This design was run with a modified .lib file in place of the original IHP SG13G2 PDK's. Gate delays, capacitances and power were changed (see the excerpt below), so these are not the results of the original IHP SG13G2. The PDK's .lef, .gds and wire RC files are unchanged.

==> config.mk <==
export PLATFORM = ihp-sg13g2
export DESIGN_NAME = reaction_timer_core_flat
export DESIGN_NICKNAME = d
export VERILOG_FILES = /design/src/rtl/reaction_timer_core_if.sv /design/src/rtl/reaction_timer_core.sv /design/src/flat_wrapper.sv
export SDC_FILE = /design/constraint.sdc
export NUM_CORES = 1
export LEC_CHECK = 0
export ABC_CLOCK_PERIOD_IN_PS = 1620
export BUFFER_PORTS_ARGS = -buffer_cell sg13g2_buf_2
export CAP_MARGIN = 20
export CORE_AREA = 25 25 138 163
export CTS_CLUSTER_DIAMETER = 30
export DETAILED_ROUTE_END_ITERATION = 8
export DIE_AREA = 0 0 163 188
export LIB_FILES = /design/modified/sg13g2_stdcell_typ_1p20V_25C.lib
export PLACE_DENSITY_LB_ADDON = 0.3
export SYNTH_ARGS = -nofsm -noshare
export SYNTH_HDL_FRONTEND = slang
export SYNTH_SLANG_ARGS = --single-unit
export TNS_END_PERCENT = 30
==> constraint.sdc <==
create_clock -name clk -period 1.62 [get_ports clk]
set_input_delay 0.081 -clock clk [delete_from_list [all_inputs] [get_ports clk]]
set_output_delay 0.081 -clock clk [all_outputs]
set_load 0.01 [all_outputs]
==> src/rtl/reaction_timer_core_if.sv <==
// Button inputs and measurement/status outputs of the reaction timer core.
// slave is the core's view, master the driver/consumer's view.
interface reaction_timer_core_if;
   logic        start;
   logic        stop;
   logic [19:0] hex_number;
   logic        led_on;
   logic        busy;
   logic        false_start;
   logic        done;

   modport slave  (input  start, stop,
                   output hex_number, led_on, busy, false_start, done);
   modport master (output start, stop,
                   input  hex_number, led_on, busy, false_start, done);
endinterface

==> src/rtl/reaction_timer_core.sv <==
// Reaction-time engine: random wait, stimulus LED, then a millisecond count
// until stop. Result is held on hex_number for the BCD/7-segment path.
module reaction_timer_core #(
   parameter int unsigned TICK_DIV     = 50000,
   parameter int unsigned MAX_COUNT    = 999999,
   parameter int unsigned MIN_DELAY_MS = 1000,
   parameter logic [15:0] LFSR_SEED    = 16'hACE1
) (
   input  logic                  clk,
   input  logic                  reset,
   reaction_timer_core_if.slave  bus
);

   localparam int unsigned PW  = (TICK_DIV > 1) ? $clog2(TICK_DIV) : 1;
   localparam int unsigned MSW = 12;
   localparam int unsigned HW  = 20;
   localparam logic [PW-1:0] PRESC_LAST = PW'(TICK_DIV - 1);
   localparam logic [HW-1:0] HEX_MAX    = HW'(MAX_COUNT);
   localparam logic [MSW-1:0] DELAY_MIN = MSW'(MIN_DELAY_MS);

   typedef enum logic [2:0] {
      S_IDLE,
      S_WAIT,
      S_TIMING,
      S_DONE,
      S_FALSE
   } state_t;

   state_t         r_state;
   state_t         w_state_next;
   logic           r_start_q;
   logic           r_stop_q;
   logic           w_start_rise;
   logic           w_stop_rise;
   logic [15:0]    r_lfsr;
   logic           w_lfsr_fb;
   logic [PW-1:0]  r_presc;
   logic [PW-1:0]  w_presc_next;
   logic           w_tick;
   logic [MSW-1:0] r_ms;
   logic [MSW-1:0] r_delay;
   logic           w_delay_hit;
   logic [HW-1:0]  r_hex;
   logic           w_led_on;
   logic           w_busy;
   logic           w_false_start;
   logic           w_done;
   logic           r_led_on;
   logic           r_busy;
   logic           r_false_start;
   logic           r_done;

   assign w_start_rise = bus.start & ~r_start_q;
   assign w_stop_rise  = bus.stop  & ~r_stop_q;
   assign w_lfsr_fb    = r_lfsr[0] ^ r_lfsr[2] ^ r_lfsr[3] ^ r_lfsr[5];
   assign w_tick       = (r_presc == PRESC_LAST);
   assign w_presc_next = w_tick ? '0 : r_presc + PW'(1);
   assign w_delay_hit  = (r_ms == r_delay);

   // State register
   always_ff @(posedge clk) begin
      if (reset) begin
         r_state <= S_IDLE;
      end else begin
         r_state <= w_state_next;
      end
   end

   // Next-state logic; stop takes priority over start except when idle
   always_comb begin
      w_state_next = r_state;
      case (r_state)
         S_IDLE, S_DONE, S_FALSE: begin
            if (w_start_rise) w_state_next = S_WAIT;
         end
         S_WAIT: begin
            if (w_stop_rise)      w_state_next = S_FALSE;
            else if (w_delay_hit) w_state_next = S_TIMING;
         end
         S_TIMING: begin
            if (w_stop_rise) w_state_next = S_DONE;
         end
         default: w_state_next = S_IDLE;
      endcase
   end

   // Status decode from the next state so the registered flags track r_state
   always_comb begin
      w_led_on      = 1'b0;
      w_busy        = 1'b0;
      w_false_start = 1'b0;
      w_done        = 1'b0;
      case (w_state_next)
         S_WAIT:   w_busy        = 1'b1;
         S_TIMING: begin
            w_busy   = 1'b1;
            w_led_on = 1'b1;
         end
         S_DONE:   w_done        = 1'b1;
         S_FALSE:  w_false_start = 1'b1;
         default:  ;
      endcase
   end

   // Registered status outputs
   always_ff @(posedge clk) begin
      if (reset) begin
         r_led_on      <= 1'b0;
         r_busy        <= 1'b0;
         r_false_start <= 1'b0;
         r_done        <= 1'b0;
      end else begin
         r_led_on      <= w_led_on;
         r_busy        <= w_busy;
         r_false_start <= w_false_start;
         r_done        <= w_done;
      end
   end

   // Edge detect, free-running LFSR, prescaler, ms counter and result
   always_ff @(posedge clk) begin
      if (reset) begin
         r_start_q <= 1'b0;
         r_stop_q  <= 1'b0;
         r_lfsr    <= LFSR_SEED;
         r_presc   <= '0;
         r_ms      <= '0;
         r_delay   <= '0;
         r_hex     <= '0;
      end else begin
         r_start_q <= bus.start;
         r_stop_q  <= bus.stop;
         r_lfsr    <= {w_lfsr_fb, r_lfsr[15:1]};
         case (r_state)
            S_IDLE, S_DONE, S_FALSE: begin
               if (w_start_rise) begin
                  r_delay <= DELAY_MIN + MSW'(r_lfsr[10:0]);
                  r_presc <= '0;
                  r_ms    <= '0;
                  r_hex   <= '0;
               end
            end
            S_WAIT: begin
               if (!w_stop_rise) begin
                  if (w_delay_hit) begin
                     r_presc <= '0;
                     r_hex   <= '0;
                  end else begin
                     r_presc <= w_presc_next;
                     if (w_tick) r_ms <= r_ms + MSW'(1);
                  end
               end
            end
            S_TIMING: begin
               // A tick landing on the stop edge is deliberately dropped
               if (!w_stop_rise) begin
                  r_presc <= w_presc_next;
                  if (w_tick && (r_hex < HEX_MAX)) r_hex <= r_hex + HW'(1);
               end
            end
            default: ;
         endcase
      end
   end

   assign bus.hex_number  = r_hex;
   assign bus.led_on      = r_led_on;
   assign bus.busy        = r_busy;
   assign bus.false_start = r_false_start;
   assign bus.done        = r_done;

endmodule

==> src/flat_wrapper.sv <==
// flat-port wrapper written by rule: the top's interface ports become plain ports
module reaction_timer_core_flat 
#(
   parameter int unsigned TICK_DIV     = 50000,
   parameter int unsigned MAX_COUNT    = 999999,
   parameter int unsigned MIN_DELAY_MS = 1000,
   parameter logic [15:0] LFSR_SEED    = 16'hACE1
)
  (clk, reset, bus_start, bus_stop, bus_hex_number, bus_led_on, bus_busy, bus_false_start, bus_done);
  reaction_timer_core_if bus_i ();
  input  logic clk;
  input  logic reset;
  input wire logic [$bits(bus_i.start)-1:0] bus_start;
  input wire logic [$bits(bus_i.stop)-1:0] bus_stop;
  output wire logic [$bits(bus_i.hex_number)-1:0] bus_hex_number;
  output wire logic [$bits(bus_i.led_on)-1:0] bus_led_on;
  output wire logic [$bits(bus_i.busy)-1:0] bus_busy;
  output wire logic [$bits(bus_i.false_start)-1:0] bus_false_start;
  output wire logic [$bits(bus_i.done)-1:0] bus_done;
  assign bus_i.start = bus_start;
  assign bus_i.stop = bus_stop;
  assign bus_hex_number = bus_i.hex_number;
  assign bus_led_on = bus_i.led_on;
  assign bus_busy = bus_i.busy;
  assign bus_false_start = bus_i.false_start;
  assign bus_done = bus_i.done;
  reaction_timer_core #(.TICK_DIV(TICK_DIV), .MAX_COUNT(MAX_COUNT), .MIN_DELAY_MS(MIN_DELAY_MS), .LFSR_SEED(LFSR_SEED)) u_core (.clk(clk), .reset(reset), .bus(bus_i));
endmodule
==> ihp-sg13g2_excerpts/config.mk <==
# From ihp-sg13g2/config.mk (excerpt)
# A value set with ?= is a default, which the design's own settings replace.
export DONT_USE_CELLS += \
sg13g2_lgcp_1 \
sg13g2_sighold \
sg13g2_slgcp_1 \
sg13g2_dfrbp_2
export IO_PLACER_V ?= Metal2
export IO_PLACER_H ?= Metal3
export CORE_MARGIN ?= 17.5
export PLACE_DENSITY ?= 0.65
export MIN_ROUTING_LAYER    ?= Metal2
export MAX_ROUTING_LAYER    ?= Metal5
==> ihp-sg13g2_excerpts/tech.lef <==
# From ihp-sg13g2/lef/sg13g2_tech.lef (excerpt)
LAYER Metal2
  TYPE ROUTING ;
  DIRECTION VERTICAL ;
  PITCH 0.48 ;
  WIDTH 0.20 ;
END Metal2
LAYER Metal3
  TYPE ROUTING ;
  DIRECTION HORIZONTAL ;
  PITCH 0.42 ;
  WIDTH 0.20 ;
END Metal3
LAYER Metal4
  TYPE ROUTING ;
  DIRECTION VERTICAL ;
  PITCH 0.48 ;
  WIDTH 0.20 ;
END Metal4
LAYER Metal5
  TYPE ROUTING ;
  DIRECTION HORIZONTAL ;
  PITCH 0.42 ;
  WIDTH 0.20 ;
END Metal5
# From ihp-sg13g2/lef/sg13g2_stdcell.lef (excerpt)
SITE CoreSite
  CLASS CORE ;
  SIZE 0.48 BY 3.78 ;
END CoreSite
==> ihp-sg13g2_excerpts/setRC.tcl <==
# From ihp-sg13g2/setRC.tcl (excerpt)
# Resistance in kohm and capacitance in pF, per um of wire. Final timing uses extracted values instead.
set_layer_rc -layer Metal2 -resistance 2.53519E-03 -capacitance 1.69121E-04
set_layer_rc -layer Metal3 -resistance 1.54329E-03 -capacitance 1.82832E-04
set_layer_rc -layer Metal4 -resistance 6.31424E-04 -capacitance 1.66454E-04
set_layer_rc -layer Metal5 -resistance 6.84051E-04 -capacitance 8.57431E-05
set_wire_rc -signal -resistance 2.07259E-03 -capacitance 1.73072E-04
set_wire_rc -clock -resistance 2.48603E-03 -capacitance 1.44812E-04
==> ihp-sg13g2_excerpts/modified/cells.lib <==
/* modified .lib (not the original values) */
/* An excerpt, not the whole library; the values are the modified ones that the flow read. It holds,
   for a selection of cell families, the type with the most instances after synthesis of run 1. It
   also covers part of the worst setup path after layout of run 1. Delay tables are given for some
   arcs of that path, cut to the rows and columns near its slews and loads. Where several tables fit
   an arc's edges, the slowest sets its delay; tables that set no delay on this path are left out.
   Further tables are examples, with their first few index points only. Other cells, attributes and
   tables are omitted. */
/* /design/modified/sg13g2_stdcell_typ_1p20V_25C.lib (modified) */
library (sg13g2_stdcell_typ_1p20V_25C) {
  delay_model : table_lookup;
  capacitive_load_unit (1,pf);
  leakage_power_unit : "1pW";
  time_unit : "1ns";
  voltage_unit : "1V";
  input_threshold_pct_fall : 50;
  input_threshold_pct_rise : 50;
  nom_voltage : 1.2;
  output_threshold_pct_fall : 50;
  output_threshold_pct_rise : 50;
  slew_lower_threshold_pct_fall : 20;
  slew_lower_threshold_pct_rise : 20;
  slew_upper_threshold_pct_fall : 80;
  slew_upper_threshold_pct_rise : 80;
  power_lut_template (POWER_7x7ds1) {
    variable_1 : input_transition_time;
    variable_2 : total_output_net_capacitance;
  }
  lu_table_template (TIMING_DELAY_7x7ds1) {
    variable_1 : input_net_transition;
    variable_2 : total_output_net_capacitance;
  }
  power_lut_template (passive_POWER_7x1ds1) {
    variable_1 : input_transition_time;
  }
  cell (sg13g2_a21oi_1) {
    area : 9.072;
    cell_leakage_power : 132.793;
    pin (Y) {
      direction : "output";
      function : "!((A1*A2)+B1)";
      internal_power () {
        related_pin : "B1";
        rise_power (POWER_7x7ds1) {
          index_1 ("0.0186, 0.0966");
          index_2 ("0.001, 0.0234, 0.039");
          values ( \
            "0.00246935, 0.00296204, 0.00291659", \
            "0.0024039, 0.00268801, 0.0027409" \
          );
        }
      }
    }
    pin (A1) {
      direction : "input";
      capacitance : 0.002381;
    }
    pin (A2) {
      direction : "input";
      capacitance : 0.0024091;
    }
    pin (B1) {
      direction : "input";
      capacitance : 0.00227385;
    }
  }
  cell (sg13g2_a221oi_1) {
    area : 14.5152;
    pin (Y) {
      direction : "output";
      function : "!((A1*A2)+(B1*B2)+C1)";
      timing () {
        related_pin : "A2";
        timing_sense : negative_unate;
        timing_type : combinational;
        when : "(A1 * !B1 * !B2 * !C1)";
        cell_fall (TIMING_DELAY_7x7ds1) {
          index_1 ("0.0186, 0.0966, 0.174");
          index_2 ("0.001, 0.0234");
          values ( \
            "0.0441621, 0.124252", \
            "0.0707147, 0.154129", \
            "0.0896592, 0.18086" \
          );
        }
      }
    }
    pin (A1) {
      direction : "input";
      capacitance : 0.00234357;
    }
    pin (A2) {
      direction : "input";
      capacitance : 0.00237195;
    }
    pin (B1) {
      direction : "input";
      capacitance : 0.00231038;
    }
    pin (B2) {
      direction : "input";
      capacitance : 0.00238627;
    }
    pin (C1) {
      direction : "input";
      capacitance : 0.00225616;
    }
  }
  cell (sg13g2_and2_1) {
    area : 9.072;
    cell_leakage_power : 216.048;
    pin (X) {
      direction : "output";
      function : "(A*B)";
    }
    pin (A) {
      direction : "input";
      capacitance : 0.0022883;
    }
    pin (B) {
      direction : "input";
      capacitance : 0.00228251;
    }
  }
  cell (sg13g2_and4_1) {
    area : 14.5152;
    pin (X) {
      direction : "output";
      function : "(A*B*C*D)";
      timing () {
        related_pin : "D";
        timing_sense : positive_unate;
        timing_type : combinational;
        cell_rise (TIMING_DELAY_7x7ds1) {
          index_1 ("0.0966, 0.174, 0.3294, 0.6408");
          index_2 ("0.001, 0.0234");
          values ( \
            "0.176, 0.26339", \
            "0.197554, 0.286043", \
            "0.230692, 0.322028", \
            "0.28019, 0.376612" \
          );
        }
      }
    }
    pin (A) {
      direction : "input";
      capacitance : 0.00213279;
    }
    pin (B) {
      direction : "input";
      capacitance : 0.00224621;
    }
    pin (C) {
      direction : "input";
      capacitance : 0.00224207;
    }
    pin (D) {
      direction : "input";
      capacitance : 0.00224924;
    }
  }
  cell (sg13g2_buf_1) {
    area : 7.2576;
    cell_leakage_power : 87.1504;
    pin (X) {
      direction : "output";
      function : "A";
    }
    pin (A) {
      direction : "input";
      capacitance : 0.00165227;
    }
  }
  cell (sg13g2_dfrbpq_1) {
    area : 48.9888;
    cell_leakage_power : 699.407;
    pin (Q) {
      direction : "output";
      function : "IQ";
      timing () {
        related_pin : "CLK";
        timing_sense : non_unate;
        timing_type : rising_edge;
        cell_rise (TIMING_DELAY_7x7ds1) {
          index_1 ("0.0186, 0.0966, 0.174");
          index_2 ("0.001, 0.0234, 0.039");
          values ( \
            "0.114108, 0.161736, 0.193357", \
            "0.141535, 0.189582, 0.221288", \
            "0.160273, 0.208232, 0.23993" \
          );
        }
      }
    }
    pin (CLK) {
      direction : "input";
      capacitance : 0.0026312;
      internal_power () {
        rise_power (passive_POWER_7x1ds1) {
          index_1 ("0.0186, 0.0966, 0.174");
          values ( \
            "0.00927931, 0.00895482, 0.008977" \
          );
        }
      }
    }
    pin (D) {
      direction : "input";
      capacitance : 0.00134864;
    }
    pin (RESET_B) {
      direction : "input";
      capacitance : 0.00483233;
    }
    ff (IQ,IQN) {
      clear : "RESET_B'";
      clocked_on : "CLK";
      next_state : "D";
    }
  }
  cell (sg13g2_dlygate4sd3_1) {
    area : 16.3296;
    pin (X) {
      direction : "output";
      function : "A";
      timing () {
        related_pin : "A";
        timing_sense : positive_unate;
        timing_type : combinational;
        cell_rise (TIMING_DELAY_7x7ds1) {
          index_1 ("0.0186, 0.0966, 0.174");
          index_2 ("0.001, 0.0234, 0.039");
          values ( \
            "0.369205, 0.452562, 0.500544", \
            "0.412666, 0.496064, 0.543959", \
            "0.444771, 0.52808, 0.576184" \
          );
        }
      }
    }
    pin (A) {
      direction : "input";
      capacitance : 0.00109628;
    }
  }
  cell (sg13g2_inv_1) {
    area : 5.4432;
    cell_leakage_power : 83.1642;
    pin (Y) {
      direction : "output";
      function : "!(A)";
      timing () {
        related_pin : "A";
        timing_sense : negative_unate;
        timing_type : combinational;
        cell_rise (TIMING_DELAY_7x7ds1) {
          index_1 ("0.0186, 0.0966");
          index_2 ("0.001, 0.0234, 0.039");
          values ( \
            "0.0146009, 0.0602768, 0.0909773", \
            "0.0282817, 0.0904391, 0.122363" \
          );
        }
      }
    }
    pin (A) {
      direction : "input";
      capacitance : 0.00237998;
    }
  }
  cell (sg13g2_mux2_1) {
    area : 18.144;
    cell_leakage_power : 253.729;
    pin (X) {
      direction : "output";
      function : "(!S*A0)+(S*A1)";
      timing () {
        related_pin : "A1";
        timing_sense : positive_unate;
        timing_type : combinational;
        cell_rise (TIMING_DELAY_7x7ds1) {
          index_1 ("0.0186, 0.0966, 0.174");
          index_2 ("0.001, 0.0234");
          values ( \
            "0.0466056, 0.0927247", \
            "0.0673344, 0.114484", \
            "0.0812328, 0.129974" \
          );
        }
      }
    }
    pin (A0) {
      direction : "input";
      capacitance : 0.00275274;
    }
    pin (A1) {
      direction : "input";
      capacitance : 0.00285576;
    }
    pin (S) {
      direction : "input";
      capacitance : 0.00499981;
    }
  }
  cell (sg13g2_nand2_1) {
    area : 7.2576;
    cell_leakage_power : 77.9958;
    pin (Y) {
      direction : "output";
      function : "!(A*B)";
      timing () {
        related_pin : "A";
        timing_sense : negative_unate;
        timing_type : combinational;
        cell_rise (TIMING_DELAY_7x7ds1) {
          index_1 ("0.0186, 0.0966, 0.174");
          index_2 ("0.001, 0.0234, 0.039");
          values ( \
            "0.0170385, 0.0651452, 0.097572", \
            "0.0327792, 0.0971347, 0.130718", \
            "0.0406345, 0.122481, 0.160076" \
          );
        }
      }
    }
    pin (A) {
      direction : "input";
      capacitance : 0.00274163;
    }
    pin (B) {
      direction : "input";
      capacitance : 0.00282921;
    }
  }
  cell (sg13g2_nor2_1) {
    area : 7.2576;
    cell_leakage_power : 126.044;
    pin (Y) {
      direction : "output";
      function : "!(A+B)";
    }
    pin (A) {
      direction : "input";
      capacitance : 0.00249336;
    }
    pin (B) {
      direction : "input";
      capacitance : 0.00239363;
    }
  }
  cell (sg13g2_nor4_1) {
    area : 10.8864;
    pin (Y) {
      direction : "output";
      function : "!(A+B+C+D)";
      timing () {
        related_pin : "A";
        timing_sense : negative_unate;
        timing_type : combinational;
        cell_rise (TIMING_DELAY_7x7ds1) {
          index_1 ("0.0966, 0.174");
          index_2 ("0.001, 0.0234, 0.039");
          values ( \
            "0.118575, 0.343285, 0.497704", \
            "0.13273, 0.359505, 0.51423" \
          );
        }
      }
    }
    pin (A) {
      direction : "input";
      capacitance : 0.00244913;
    }
    pin (B) {
      direction : "input";
      capacitance : 0.00246246;
    }
    pin (C) {
      direction : "input";
      capacitance : 0.00243731;
    }
    pin (D) {
      direction : "input";
      capacitance : 0.00232272;
    }
  }
  cell (sg13g2_o21ai_1) {
    area : 9.072;
    cell_leakage_power : 100.046;
    pin (Y) {
      direction : "output";
      function : "!((A1+A2)*B1)";
      timing () {
        related_pin : "A1";
        timing_sense : negative_unate;
        timing_type : combinational;
        cell_rise (TIMING_DELAY_7x7ds1) {
          index_1 ("0.0186, 0.0966");
          index_2 ("0.001, 0.0234, 0.039");
          values ( \
            "0.0601573, 0.201264, 0.297886", \
            "0.0858135, 0.230429, 0.327305" \
          );
        }
      }
      internal_power () {
        related_pin : "B1";
        rise_power (POWER_7x7ds1) {
          index_1 ("0.0186, 0.0966, 0.174");
          index_2 ("0.001, 0.0234, 0.039");
          values ( \
            "0.00239933, 0.00312693, 0.00311613", \
            "0.00218205, 0.00279254, 0.00284775", \
            "0.00239212, 0.0025876, 0.00278078" \
          );
        }
      }
    }
    pin (A1) {
      direction : "input";
      capacitance : 0.00246123;
    }
    pin (A2) {
      direction : "input";
      capacitance : 0.00243864;
    }
    pin (B1) {
      direction : "input";
      capacitance : 0.00234303;
    }
  }
  cell (sg13g2_or3_1) {
    area : 12.7008;
    cell_leakage_power : 103.635;
    pin (X) {
      direction : "output";
      function : "(A+B+C)";
      timing () {
        related_pin : "A";
        timing_sense : positive_unate;
        timing_type : combinational;
        cell_rise (TIMING_DELAY_7x7ds1) {
          index_1 ("0.0186, 0.0966");
          index_2 ("0.001, 0.0234");
          values ( \
            "0.0535818, 0.109724", \
            "0.0875169, 0.143986" \
          );
        }
      }
    }
    pin (A) {
      direction : "input";
      capacitance : 0.00204944;
    }
    pin (B) {
      direction : "input";
      capacitance : 0.00199683;
    }
    pin (C) {
      direction : "input";
      capacitance : 0.00189843;
    }
  }
  cell (sg13g2_tiehi) {
    area : 7.2576;
    cell_leakage_power : 67.9373;
    pin (L_HI) {
      direction : "output";
      function : "1";
    }
  }
  cell (sg13g2_xnor2_1) {
    area : 14.5152;
    pin (Y) {
      direction : "output";
      function : "!(A^B)";
      timing () {
        related_pin : "B";
        timing_sense : positive_unate;
        timing_type : combinational;
        when : "A";
        cell_rise (TIMING_DELAY_7x7ds1) {
          index_1 ("0.0186, 0.0966");
          index_2 ("0.001, 0.0234, 0.039");
          values ( \
            "0.0462889, 0.0917293, 0.120839", \
            "0.0682251, 0.11469, 0.14407" \
          );
        }
      }
    }
    pin (A) {
      direction : "input";
      capacitance : 0.00477852;
    }
    pin (B) {
      direction : "input";
      capacitance : 0.00432506;
    }
  }
  cell (sg13g2_xor2_1) {
    area : 14.5152;
    cell_leakage_power : 194.058;
    pin (X) {
      direction : "output";
      function : "(A^B)";
    }
    pin (A) {
      direction : "input";
      capacitance : 0.00488348;
    }
    pin (B) {
      direction : "input";
      capacitance : 0.00436527;
    }
  }
}
(results with the modified .lib)
* After elaboration in Yosys (flattened, before gate mapping) *
Index checks and enable logic that the tools add are counted.

word-level totals
  flip-flop bits (word level) = 85
  input bits = 4
  output and inout bits = 24
  word-level logic and storage cells = 77

cells by class
  $add $sub $neg = 4
  $lt $le $gt $ge = 1
  eq/ne operators = 17
  mux-type cells = 26
  bitwise gates (word level) = 7
  reduce and logical (&&, ||, !) cells = 10

operator list
  operator                count
  $mux 20                 5
  $mux 16                 5
  $pmux 20 s3             1
  $mux 12                 4
  $pmux 16 s3             1
  $pmux 12 s2             1
  $add 20x1->20 const B   1
  $lt 20x20->1 const B    1
  $add 16x1->16 const B   1
  $eq 16x16->1 const B    1
  $add 10x11->12 const A  1
  $add 12x1->12 const B   1
  $eq 12x12->1            1
  $eq 3x2->1 const B      4
  $mux 3                  4
  $pmux 3 s3              1
  $ne 2x1->1 const B      4
  $eq 3x1->1 const B      2
  $eq 3x3->1 const B      2
  $ne 2x2->1 const B      3
  $reduce_and 6->1        1
  $reduce_and 5->1        1
  $mux 1                  4
  $reduce_and 4->1        1
  10 further kinds        14

* Longest topological paths before layout *
Gate-level depths: netlist of run 1.

  word-level depth = 7
  gate-level depth with buffers = 11
  mapped depth without buffers = 7

* Worst setup path after synthesis of run 1 *
No wires, ideal clock.

  kind = reg2reg
  from = reg u_core.r_hex[1], in the netlist u_core.bus.hex_number[1]
  to = reg u_core.r_hex[15], in the netlist u_core.bus.hex_number[15]
  library setup time = 86 ps
  data arrival time = 1051 ps
  data required time = 1534 ps
  slack = 483 ps
  cell stages (with the launch flop) = 10
  path buffers = 2
  clock period less this slack = 1137 ps
  cell sequence = dfrbpq_1 -> buf_8 -> nand4_1 -> or2_1 -> buf_4 -> nor3_2 -> nand4_1 -> or3_1 -> nor3_2 -> mux2_1

on the way
  word-level cells in the longest chain between the ends = 4
  elaborated cells between the ends (all ways) = 8
  classes of those cells = 1 x add/sub; 1 x order compare; 1 x eq/ne; 3 x mux; 2 x reduce/logical

RTL lines
  element                                                 RTL line                    source
  start: declaration                                      reaction_timer_core.sv:43   logic [HW-1:0] r_hex;
  start signal: assignment                                reaction_timer_core.sv:158  if (w_tick && (r_hex < HEX_MAX)) r_hex <= r_hex + HW'(1);
  $add 20x1->20 / $lt 20x20->1 (equally long branches)    reaction_timer_core.sv:158
  $mux 20 / $logic_and 1x1->1 (equally long branches)     reaction_timer_core.sv:158
  $mux 20 / $ne 2x1->1 (equally long branches)            --
  $pmux 20 s3 / $reduce_and 6->1 (equally long branches)  --

Parallel ways exist; a longest one is shown, timed or not. The select of a mux whose other input is x is not followed.
A chain may end at the register's enable or synchronous reset.

* Worst setup path in the final report of run 1 *
  from = in bus_start
  to = reg u_core.r_presc[12]

on the way
  word-level cells in the longest chain between the ends = 3

RTL lines
  element                     RTL line                    source
  start: declaration          flat_wrapper.sv:13          input wire logic [$bits(bus_i.start)-1:0] bus_start;
  $and 1x1->1                 reaction_timer_core.sv:53   assign w_start_rise = bus.start & ~r_start_q;
  $ne 2x1->1 (no line)        --
  $reduce_and 4->1 (no line)  --
  end signal: assignment      reaction_timer_core.sv:149  r_presc <= w_presc_next;
  end signal: assignment      reaction_timer_core.sv:157  r_presc <= w_presc_next;
  end: declaration            reaction_timer_core.sv:37   logic [PW-1:0] r_presc;

No other way between the ends.

* Use of the excerpt's cells after synthesis of run 1 *
instances and area
  library cell      count  area (um^2)
  dfrbpq_1          84     4115.1
  a21oi_1           47     426.4
  o21ai_1           42     381.0
  nor2_1            38     275.8
  nand2_1           28     203.2
  buf_1             25     181.4
  xor2_1            21     304.8
  and2_1            18     163.3
  inv_1             17     92.5
  or3_1             16     203.2
  xnor2_1           10     145.2
  nor4_1            10     108.9
  and4_1            5      72.6
  mux2_1            4      72.6
  a221oi_1          1      14.5
  tiehi             1      7.3
  other types (19)  126    1435.0
  all cells         493    8202.8

* Cell delays on the worst setup path of the routed design of run 1 *
Extracted parasitics: loads include the wires, and delays are computed at the effective capacitance, not at the whole load.

start of the path
  kind = in2reg
  input arrival = 0.0810 ns

arc by arc
  library cell   timing arc  edge in and out  wire delay to the input (ns)  slew at the input (ns)  load capacitance (pF)  arc delay (ns)  output arrival (ns)
  dlygate4sd3_1  A -> X      rise -> rise     0.0000                        0.0001                  0.0086                 0.3869          0.4680
  buf_2          A -> X      rise -> rise     0.0001                        0.0580                  0.0117                 0.0978          0.5659
  nor2b_2        B_N -> Y    rise -> rise     0.0001                        0.0383                  0.0165                 0.1125          0.6785
  mux2_1         A1 -> X     rise -> rise     0.0002                        0.0704                  0.0064                 0.0717          0.7503
  a221oi_1       A2 -> Y     rise -> fall     0.0000                        0.0282                  0.0145                 0.0958          0.8461
  buf_1          A -> X      fall -> fall     0.0002                        0.1042                  0.0368                 0.1858          1.0321
  nor4_1         A -> Y      fall -> rise     0.0008                        0.1278                  0.0182                 0.2973          1.3303
  and4_1         D -> X      rise -> rise     0.0002                        0.2946                  0.0053                 0.2408          1.5713
  xnor2_1        B -> Y      rise -> rise     0.0000                        0.0518                  0.0042                 0.0621          1.6335
  nor2_1         B -> Y      rise -> fall     0.0000                        0.0463                  0.0018                 0.0265          1.6600

at the end point
  data arrival time = 1.6600 ns
  data required time = 1.8687 ns
  slack = 0.2087 ns

(results with the modified .lib)
==> results, run 1 <==
- Pin placement for this block handled 28 I/O pins.
- The kind of end point of the critical path is a flop.
- In this run the critical register-to-register path is captured at u_core.r_presc[12]$_SDFFE_PP0P_.
- For this design the static power due to leakage is 478.8 nW.
- The TritonCTS clock tree is done.
- The clock root buffer is buf_4.
- The count of yosys warnings during synthesis is 1.
- The path class of the tightest hold or removal check is flop to flop.
- The setup skew after layout is between 6 and 7 ps.
- After detailed routing, the number of vias per cell comes to about 5.8.
- The routability congestion estimate from global placement is about 0.50.
- The number of antenna violations at the first check in global routing is 0.
- The total overflow reported by the global router is 0.
- The wire length on Metal2 is ~7.5 mm.
- TritonCTS created 17 clock buffers.
- The number of antenna diodes in the final layout is 0.
- In this run the post-CTS setup repair buffer count came out at 0.
- The floorplan step defined a die boundary enclosing slightly above 30000 µm².
- The final antenna-violating net count is 0.
- The number of global-route vias before repair is ~3500.
- For the worst-skew pair, the clock arrives at the later sink with an insertion delay of 330 ps.
- The fraction of post-synthesis cell area in the top cell type by area is roughly half.
- The area added between synthesis and finish is 14.02%.
- In this run the critical register-to-register path is launched from u_core.r_state[1]$_SDFF_PP0_.
- VDD sags by at most 0.005035 V.
- The launching element of the worst setup path is bus_start.
- The pin count of the biggest net entering global routing is 17.
- For this block, the initial DRC count from the detailed router was 222.
- The power per unit of standard cell area is around 460 nW/µm².
- The total standard cell area after synthesis is a little over 8000 µm².
- Of the cells placed in the final design, the portion with a size suffix greater than 1 is around 11%.
- The number of detailed-routing iterations run before antenna repair is 4.
- The maximum fanout count along the critical path is 8.
- The design received a total of 0 well taps at floorplan.
- For the pin with the worst max-slew slack, the measured transition is a little under 300 ps.
- After detailed routing, the number of remaining DRC violations is 0.
- The final route contains around 3500 vias.
- The final critical path takes up between 80 and 90% of the cycle.
- The wire-length estimate of the detail-placed layout is roughly 10 mm.
- The maximum achievable frequency is 708.6 MHz.
- The initial core utilization is 53.67%.
- The floorplan has 36 rows.
- Ranked by total cell area, the synthesized netlist is headed by dfrbpq_1 (50%), a21oi_1 (5.2%), o21ai_1 (4.6%).
- The run finished, with violations left.
- The routed design could run at a clock period as short as around 1400 ps.
- The sink of the worst hold path is u_core.r_lfsr[12]$_SDFF_PP0_.
- In this run the register-to-register setup slack is around 230 ps.
- The worst setup path is launched from an input pin.
- The buffer depth of the longest clock path is 2.
- The sum of negative setup slack is 0 ps.
- The number of input and output port buffers inserted is 27.
- Detailed routing placed a total of between 5 and 6 mm of wire on Metal3.
- The deepest level of the CTS H-tree is 4.
- Setup repair after global routing left no endpoint under its margin.
- The final reports fail on max-fanout violations.
- The die height is ~190 µm.
- The core region is between 15000 and 20000 µm².
- The clock slew seen by the registers of the worst setup and hold paths is ~40 ps.
- For this run, the total global-route usage over all layers was measured as between 6 and 7%.
- The number of hold violations in the final report is 0.
- Summed over all layers, the routed wires come to around 13 mm.
- The data arrival time of the worst path is 1660 ps.
- The count of maximum capacitance violations is 0.
- For this design, the sink count on the clock tree is 84.
- The fraction of the yosys area taken by sequential cells is around half.
- The design draws 4.265 mW.
- The startpoint identified for the worst hold timing path is u_core.r_lfsr[13]$_SDFF_PP1_.
- The number of max-fanout violations in the final report is 1.
- The average cell area after synthesis is ~17 µm².
- Dividing the detail-routed wire length by the instance count gives between 20 and 25 µm.
- The number of setup violations in the final report is 0.
- Measured against its own limit, the worst slew margin works out to approximately nine tenths.
- The post-cts repair resize count is 0.
- Fill cells in the final layout number 811.
- The width of the die is approximately 160 µm.
- By startpoint and endpoint, the worst setup path is classified as input pin to flop.
- The final critical-path setup slack is between 200 and 250 ps.
- For this run, the post-layout net count is between 600 and 700.
- The distinct cell type count after synthesis is 35.
- The dominant delay contributor by cell family on the critical path is buffers and inverters.
- STA puts the critical path data required time at between 1500 and 2000 ps.
- The signal on the critical path passes through dlygate4sd3_1, buf_2, nor2b_2, mux2_1, a221oi_1, buf_1, nor4_1, and4_1, xnor2_1, nor2_1.
- The number of buffers and inverters on the critical path is 3.
- The number of slew-limit violations in the final report is 0.
- The cell type with the highest aggregate area in the netlist is dfrbpq_1.
- The number of synthesized register bits is 84.
- The maximum single-stage delay on the critical path is 390 ps.
- The cell depth of the worst flop-to-flop path is 8.
- Counting every instance in the synthesized netlist gives between 400 and 500.
- The post-place setup slack is around 250 ps.
- Among all stages on the critical path, the largest delay is contributed by dlygate4sd3_1.
- Hold repair after CTS inserted 3 buffers.
- The first-pass GRT wire length is 21.40 mm.
- The number of instances on the worst hold path is 1.
- The routed wire length on Metal4 is 438 µm.
[registers in the layout (all words and copies together) (netlist names), 3 cells and up]
register,cells
u_core.r_ms,12
u_core.r_delay,12
u_core.bus.hex_number,20
u_core.r_lfsr,16
u_core.r_state,3
u_core.r_presc,16
[through the flow]
step / hold WS [ps] / utilization [%] / cells / cell area (µm²)
floorplan: 151.6 / - / 576 / 8805
global placement: 187.1 / 57.17 / 580 / 8738
detailed placement: 191.5 / 57.17 / 580 / 8738
CTS: 202.0 / 61.19 / 612 / 9353
global route: 208.7 / 61.19 / 612 / 9353
finish: 200.7 / 61.19 / 612 / 9353
[Yosys cell counts]
master and number:
a21o_1 4, a21oi_1 47, a21oi_2 1, a221oi_1 1, a22oi_1 4, and2_1 18, and3_1 4, and4_1 5
buf_1 25, buf_2 11, buf_4 4, buf_8 6, dfrbpq_1 84, inv_1 17, mux2_1 4, nand2_1 28
nand2b_1 7, nand3_1 11, nand3b_1 14, nand4_1 12, nor2_1 38, nor2_2 1, nor2b_1 19, nor2b_2 2
nor3_1 9, nor3_2 4, nor4_1 10, nor4_2 2, o21ai_1 42, or2_1 10, or3_1 16, or4_1 1
tiehi 1, xnor2_1 10, xor2_1 21
[worst reg2reg max path, delay by kind of cell, from the launching register on]
kind,cells,stage delay (ps)
buffers and inverters,2,340
XOR/XNOR,1,60
AND/OR/NAND/NOR,3,570
AO/OA/AOI/OAI,1,100
multiplexers,1,90
flip-flops,1,160
[layout by cell type, fill, tap and decap left out, drive strengths merged, types with 5 or more instances in the layout]
master and instances:
a21oi 48, or2 10, dfrbpq 84, nand3 11, xnor2 10, nor2b 21
o21ai 42, nand2b 7, nor2 39, buf 79, tiehi 84, and4 5
nor3 13, nor4 12, xor2 21, inv 17, nand4 12, and2 18
or3 16, nand2 28, nand3b 14
[routing by layer]
| metal | part of all wire, % | track usage, % | up-vias |
|---|---|---|---|
| Metal1 | - | - | 1895 |
| Metal2 | 57 | 16.03 | 1560 |
| Metal5 | 0 | 0 | - |
| Metal4 | 3.3 | 0.1160 | 0 |
| Metal3 | 40 | 9.061 | 72 |
[how the worst max path moves through the flow]
stage / to / slack (ps) / depth (start not counted)
2_1_floorplan: u_core.bus.hex_number[15]$_SDFFE_PP0P_ / 480 / 9
3_3_place_gp: u_core.r_presc[12]$_SDFFE_PP0P_ / 320 / 8
3_5_place_dp: u_core.r_presc[12]$_SDFFE_PP0P_ / 250 / 8
4_1_cts: u_core.r_presc[12]$_SDFFE_PP0P_ / 250 / 10
5_1_grt: u_core.bus.hex_number[4]$_SDFFE_PP0P_ / 120 / 8
6_report: u_core.r_presc[12]$_SDFFE_PP0P_ / 210 / 10
[kinds of logic after synthesis]
kind of cell              count (synthesis)  share of synthesized area [%]
buffers and inverters                    63                          6.990
muxes                                     4                         0.8848
and+or+nand+nor                         211                          25.04
AOI/OAI and AO/OA                        99                          11.35
xor gates and xnor gates                 31                          5.486
DFF                                      84                          50.17
other                                     1                        0.08848
[power breakdown]
part           switching [mW]  internal (mW)  total, mW
combinational           0.160          0.107      0.267
sequential             0.0263           2.40       2.43
clock                   0.494           1.08       1.57
total                   0.680           3.58       4.26
[cell type report]
cell class	count	area, µm²	area share, %
Tie cell	84	609.6	6.518
Timing Repair Buffer	53	462.7	4.947
Multi-Input combinational cell	345	3507	37.50
Sequential cell	84	4115	44.00
Clock buffer	29	566.1	6.052
Inverter	17	92.53	0.9893
Power figures use the tool's default switching activity.
==> inputs of run 2 (changes only) <==
==> constraint.sdc (replaced) <==
create_clock -name clk -period 1.62 [get_ports clk]
set_input_delay 0.324 -clock clk [delete_from_list [all_inputs] [get_ports clk]]
set_output_delay 0.324 -clock clk [all_outputs]
set_load 0.01 [all_outputs]
(results with the modified .lib)
==> run 2 against run 1 <==
  * The flow still finishes with violations (max-fanout violations)
  * Largest cell class unchanged
  * Non-clock buffer count down 1
  * Clock power about the same
  * Register-to-register slack better by 70 ps
==> results, run 2 (synthesized netlist as in run 1, its figures left out) <==
- The slowest library cell on the worst path is nand3_1.
- The buffer depth of the longest clock path is 2.
- The worst path uses about 81% of the clock period.
- Before CTS, the worst setup slack after placement is around 180 ps.
- The pre-antenna-repair detailed-routing pass consisted of 4 iterations.
- In this run the power density over the cells is around 460 nW/µm².
- Detailed placement ended at an HPWL of 10.06 mm.
- The maximum fanout count along the critical path is 8.
- Data arrives at the worst endpoint at roughly 1600 ps.
- After floorplanning, the core was divided into 36 placement rows.
- The area added between synthesis and finish is 13.63%.
- The number of ports placed on the die boundary is 28.
- The end point of the critical path is u_core.bus.hex_number[9]$_SDFFE_PP0P_.
- The number of input and output port buffers inserted is 27.
- The initial core utilization is 53.67%.
- Excluding fillers, the count of instances in the completed layout stands at about 610.
- The summed area of non-filler cells in the final layout is between 9000 and 10000 µm².
- The flow ran to the end, but the final reports show violations.
- The launching element of the worst setup path is u_core.r_ms[0]$_SDFFE_PP0P_.
- Across the VDD grid, the largest voltage drop is roughly 0.0045 V.
- The share of cells above drive strength 1 is between 10% and 20%.
- The number of antenna repair diodes is 0.
- In the final timing run, aggregate negative setup slack is 0 ps.
- Measured against its own limit, the worst slew margin works out to a little under 90%.
- The number of hold violations in the final report is 0.
- After layout, the worst setup slack is about 300 ps.
- TritonCTS built the clock tree.
- Dividing the detail-routed wire length by the instance count gives about 21 µm.
- The die is 163 µm wide.
- Setup violations remaining at the end of the flow were counted as 0.
- The number of antenna violations at the first check in global routing was 0.
- The worst setup path is captured at a flop.
- Across the whole layout, storage elements account for 4115 µm².
- The first global-routing pass estimated approximately 21 mm of wire.
- Routability-driven placement finished with a final weighted congestion of ~0.5.
- Fill cells in the final layout number around 830.
- The setup skew after layout is around 4.9 ps.
- The final routed wirelength across all metal layers is approximately 13 mm.
- The region available for standard cell placement spans 15280 µm².
- The number of max-fanout violations in the final report is 1.
- Clock-pin slew was measured on the worst setup and hold paths at ~40 ps.
- The die covers a little over 30000 µm².
- In the routed layout, each cell is associated on average with a via count of approximately 5.7.
- The number of slew-limit violations in the final report came to 0.
- STA classifies the critical path startpoint as a flop.
- After the last flow step, the layout net total stands at 605.
- The maximum achievable frequency is 759.0 MHz.
- Walking the worst path, the cells encountered are xor2_1, nor4_1, nand3_1, nand2_1, o21ai_1, buf_2, buf_1, or3_1, a21oi_1.
- The maximum single-stage delay on the critical path is between 200 and 250 ps.
- In this run the static leakage power is 479.0 nW.
- In this run the clock root is driven by a buf_4.
- The number of cells on the worst reg-to-reg path is 9.
- The type of the tightest min-delay check is input pin to flop.
- After global routing the overflow that remains totals 0.
- After detailed routing, the number of remaining DRC violations is 0.
- Setup slack on the worst reg-to-reg path comes out at around 300 ps.
- The multi-input combinational cells in the finished layout cover a total of 3507 µm².
- The endpoint identified for the worst register-to-register timing path is u_core.bus.hex_number[9]$_SDFFE_PP0P_.
- The checks that failed: max-fanout violations.
- Counting I/O delays and the setup requirement, the final critical path takes 1318 ps.
- The number of tap instances is 0.
- After clock tree synthesis, the setup repair step added 0 buffers.
- Once detail routing completed, the nets flagged for antenna violations numbered 0.
- The number of flip-flops in the largest register is 20.
- The worst register-to-register path begins at u_core.r_ms[0]$_SDFFE_PP0P_.
- After clock tree synthesis, the repair step resized 0 gates.
- The required time of the critical path is 1860 ps.
- The clock sink count is 84.
- The number of design-rule violations left by the first detailed-router iteration is 194.
- The critical path class is flop to flop.
- The global-route usage over all layers is under 10%.
- The die height is approximately 190 µm.
- The number of hold-repair buffers added at the cts stage is 0.
- The number of CTS-inserted buffers is 17.
- The cell area after placement is 8754 µm².
- The instance count after placement with tap cells included is ~580.
- At the later pin of the worst-skew pair, clock insertion delay measures approximately 330 ps.
- The slew at the pin closest to its max-slew limit is roughly 300 ps.
- Leaving out fill and tap cells, the most frequent cells in the layout are dfrbpq_1 (84), tiehi (84), a21oi_1 (47), o21ai_1 (42), nor2_1 (38).
- Setup repair after global routing left no endpoint under its margin.
- The number of global-route vias before repair came to about 3400.
- CTS built an H-tree with a depth of 4.
- The via count is 3472.
- The total power is roughly 4.3 mW.
- The pin count of the biggest net entering global routing is 17.
- Across the run, the number of max-cap violations was 0.
[run 2: power breakdown]
group          switching [mW]  internal [mW]
logic                   0.155          0.104
clock network           0.498           1.08
registers              0.0258           2.40
[run 2: how the worst min path moves through the flow]
stage | to | slack, ps | from | depth (start not counted)
after global routing | u_core.r_stop_q$_SDFF_PP0_ | 110 | bus_stop | 2
after CTS | u_core.r_stop_q$_SDFF_PP0_ | 130 | bus_stop | 2
after floorplan | u_core.r_lfsr[12]$_SDFF_PP0_ | 180 | u_core.r_lfsr[13]$_SDFF_PP1_ | 1
final | u_core.r_start_q$_SDFF_PP0_ | 140 | bus_start | 2
after detailed placement | u_core.r_lfsr[12]$_SDFF_PP0_ | 190 | u_core.r_lfsr[13]$_SDFF_PP1_ | 1
after global placement | u_core.r_lfsr[12]$_SDFF_PP0_ | 190 | u_core.r_lfsr[13]$_SDFF_PP1_ | 1
[run 2: worst max-delay path, delay by kind of cell (launching register included)]
kind	cells	cell delay, ps
xor+xnor	1	80
flops	1	180
simple gates	4	580
compound gates	2	130
buf+inv	2	240
[run 2: layer usage]
metal   up-vias  global-route usage, %  wire, µm
Metal1     1883                      -         -
Metal2     1529                  15.63      7321
Metal3       58                  9.118      5314
Metal4        2                0.05799       256
Metal5        -                      0         2
[run 2: metrics by stage]
step / hold slack, ps / utilization, %
after floorplan: 182.7 / -
after global placement: 186.3 / 57.28
after detailed placement: 188.5 / 57.28
after CTS: 128.2 / 60.98
after global routing: 107.8 / 60.98
final: 144.5 / 60.98
[run 2: cell type report]
class                           instances  area share [%]
Sequential cell                        84           44.15
Multi-Input combinational cell        345           37.63
Tie cell                               84           6.541
Clock buffer                           29           6.074
Timing Repair Buffer                   52           4.614
Inverter                               17          0.9928
==> inputs of run 3 (changes only) <==
--- a/config.mk
+++ b/config.mk
@@ -5,13 +5,13 @@
 export SDC_FILE = /design/constraint.sdc
 export NUM_CORES = 1
 export LEC_CHECK = 0
-export ABC_CLOCK_PERIOD_IN_PS = 1620
+export ABC_CLOCK_PERIOD_IN_PS = 1200
 export BUFFER_PORTS_ARGS = -buffer_cell sg13g2_buf_2
 export CAP_MARGIN = 20
-export CORE_AREA = 25 25 138 163
+export CORE_AREA = 25 25 139 165
 export CTS_CLUSTER_DIAMETER = 30
 export DETAILED_ROUTE_END_ITERATION = 8
-export DIE_AREA = 0 0 163 188
+export DIE_AREA = 0 0 164 190
 export LIB_FILES = /design/modified/sg13g2_stdcell_typ_1p20V_25C.lib
 export PLACE_DENSITY_LB_ADDON = 0.3
 export SYNTH_ARGS = -nofsm -noshare
==> constraint.sdc (replaced) <==
create_clock -name clk -period 1.2 [get_ports clk]
set_input_delay 0.24 -clock clk [delete_from_list [all_inputs] [get_ports clk]]
set_output_delay 0.24 -clock clk [all_outputs]
set_load 0.01 [all_outputs]
(results with the modified .lib)
==> run 3 against run 2 <==
  * Global-route usage grew 0.16 points
  * Clock skew is essentially flat
  * Clock power grew 35%
  * Wire length grew 5.9%
  * Worst setup slack lost 280 ps
  * Total power grew 38%
  * Sequential cell count is the same
  * Register-to-register slack lost 280 ps
  * Largest cell class unchanged
  * Utilization grew 3.4 points
  * The flow still finishes with violations (max-fanout violations)
==> results, run 3 (synthesized netlist as in run 1, its figures left out) <==
- The most common cell after layout, fill and taps aside is tiehi.
- The total of fill cells in the finished design is around 760.
- The via count is 3667.
- The internal power is ~4.9 mW.
- The floorplan step defined a die boundary enclosing a little over 30000 µm².
- The summed area of non-filler cells in the final layout is 9932 µm².
- The tree is rooted in a buf_4.
- 28 I/O pins were placed.
- The clock sink count is 84.
- Using the TritonRoute via totals, the vias-per-cell ratio works out to approximately 5.5.
- The first-pass GRT wire length is roughly 22 mm.
- After clock tree synthesis, the clock-pin slew on the worst setup and hold paths is 40 ps.
- The number of setup violations in the final report is 0.
- The multi-input combinational cells in the finished layout cover a total of around 3600 µm².
- Summing all flip-flop and latch instances after layout gives approximately 4100 µm².
- The area growth from synthesis to layout is 21.08%.
- The cell area after placement is between 9000 and 10000 µm².
- In this run switching power makes up ~16% of total power.
- The TritonCTS clock tree is done.
- The core region is around 15000 µm².
- The number of detailed-routing iterations run before antenna repair is 4.
- The global-route Metal3 utilization is 9.202%.
- STA classifies the critical path startpoint as a flop.
- The number of hold violations in the final report is 0.
- For the final database, setup skew stands at approximately 4.6 ps.
- Of the cells placed in the final design, the portion with a size suffix greater than 1 is between 10% and 20%.
- In this run, the combinational gates consume ~8% of the power.
- The floorplan step set the die height to roughly 190 µm.
- The initial utilization of the core area, before any placement, comes to 53.21%.
- For this run, the top clock speed supported by timing is 851.8 MHz.
- The final reports fail on max-fanout violations.
- The run finished, with violations left.
- The routed design has 13.66 mm of wire.
- The number of design-rule violations left by the first detailed-router iteration is roughly 200.
- The number of antenna repair diodes is 0.
- The buffer depth of the longest clock path is 2.
- The die is between 150 and 200 µm wide.
- The worst-case IR drop observed on VDD is between 0.006 and 0.007 V.
- In the layout the commonest cells are tiehi (84), dfrbpq_1 (75), buf_1 (58), o21ai_1 (42), a21oi_1 (39).
- The global-route track usage on Metal4 is 0%.
- The source-to-sink clock delay at the later pin of the worst-skew pair is roughly 330 ps.
- The total overflow reported by the global router is 0.
- For the worst setup path, the data arrival time is around 1400 ps.
- Setup repair after global routing could not meet its margin everywhere.
- STA classifies the critical path endpoint as a flop.
- The setup path with the least slack is of type flop to flop.
- For the finished layout, the period the worst path requires is 1174 ps.
- The routability congestion estimate from global placement is 0.4802.
- CTS built an H-tree with a depth of 4.
- The number of CTS-inserted buffers is 17.
- The part of the total power dissipated in sequential elements is between 50 and 60%.
- The part of the cycle the worst path needs is between 90% and 100%.
- The total DRC errors in the routed layout is 0.
- Of all nets on the critical path, the largest fanout is 6.
- The average routed wire per standard cell is just over 20 µm.
- The leakage power total is approximately 460 nW.
- Metal2 is the most crowded layer.
- The detail route stage leaves a number of antenna-violating nets equal to 0.
- The global-route usage over all layers is 6.198%.
- The tightest min-delay check is of the input pin to flop type.
- In this run, post-CTS hold repair placed 0 buffers.
- The number of nets in the finished design is approximately 660.
- The fraction of power consumed by the clock network is between 30 and 40%.
- The number of antenna violations at the first check in global routing came to 0.
- The tool flagged a number of max-cap violations equal to 0.
- The worst slack on hold paths is a little over 70 ps.
- The number of slew-limit violations in the final report came to 0.
- The required time of the critical path is 1440 ps.
- Input and output buffers added on the ports amount to 27.
- The headroom to the max-slew limit is between 80% and 90%.
- Across the placement rows, the number of tap cells is 0.
- The global-route track usage on Metal2 is between 10% and 20%.
- The number of max-fanout violations in the final report is 1.
- The number of cell rows is 36.
- The wire-length estimate of the detail-placed layout is about 11 mm.
- The register with the most flip-flops in the layout has 20 of them.
- For the pin with the worst max-slew slack, the measured transition is between 200 and 300 ps.
- The power dissipated by switching net loads is 0.9485 mW.
- The pin count of the biggest net entering global routing is 17.
- The power per unit of standard cell area is just under 600 nW/µm².
- The number of global-route vias before repair was ~3700.
[run 3: cell type report]
cell class                      count  area share, %
Multi-Input combinational cell    345          36.30
Sequential cell                    84          41.60
Inverter                           17         0.9317
Tie cell                           84          6.138
Timing Repair Buffer              102          9.335
Clock buffer                       29          5.700
[run 3: path summary, 6_finish.rpt]
path / endpoint / slack, ps / start / cells after the start
worst max-delay path: u_core.bus.hex_number[13]$_SDFFE_PP0P_ / 30 / u_core.r_ms[1]$_SDFFE_PP0P_ / 11
worst min-delay path: u_core.r_stop_q$_SDFF_PP0_ / 70 / bus_stop / 2
worst max register to register: u_core.bus.hex_number[13]$_SDFFE_PP0P_ / 30 / u_core.r_ms[1]$_SDFFE_PP0P_ / 11
worst min register to register: u_core.r_lfsr[12]$_SDFF_PP0_ / 190 / u_core.r_lfsr[13]$_SDFF_PP1_ / 1
[run 3: per-stage QoR]
step / utilization, % / instances / setup TNS [ps] / setup slack (ps) / power, mW
after global routing: 64.43 / 661 / -238.9 / -34.11 / 6.110
final: 64.43 / 661 / 0 / 25.96 / 5.881
after floorplan: - / 576 / 0 / 22.87 / 3.603
after global placement: 58.53 / 617 / -478.2 / -45.36 / 3.672
after detailed placement: 58.53 / 617 / -1511 / -96.09 / 3.685
after CTS: 62.44 / 650 / 0 / 7.832 / 5.839
[run 3: timing repair]
item | CTS | global route
gates cloned | 0 | 0
resized for setup | 2 | 39
setup endpoints to repair | 13 | 46
pin swaps | 5 | 10
setup buffers | 4 | 11
[run 3: power by group through the flow]
stage	clock network, mW	registers, mW	logic, mW
after global routing	2.30	3.28	0.534
after detailed placement	0	3.31	0.377
after CTS	2.18	3.27	0.388
final	2.13	3.28	0.479
after global placement	0	3.31	0.365
after floorplan	0	3.29	0.309
[run 3: metal layers]
metal	wire length (µm)	vias to the layer above
Metal1	-	1989
Metal2	7558	1606
Metal3	5675	72
Metal4	423	0
Metal5	0	-
[run 3: critical path: stages, from the launching register on]
cell and delay [ps]:
dfrbpq_2 150, xor2_1 80, nor4_2 120, nand3_1 90, buf_8 100, buf_1 80
nand2_2 40, o21ai_1 60, buf_8 100, buf_2 90, nor3_2 90, mux2_1 100
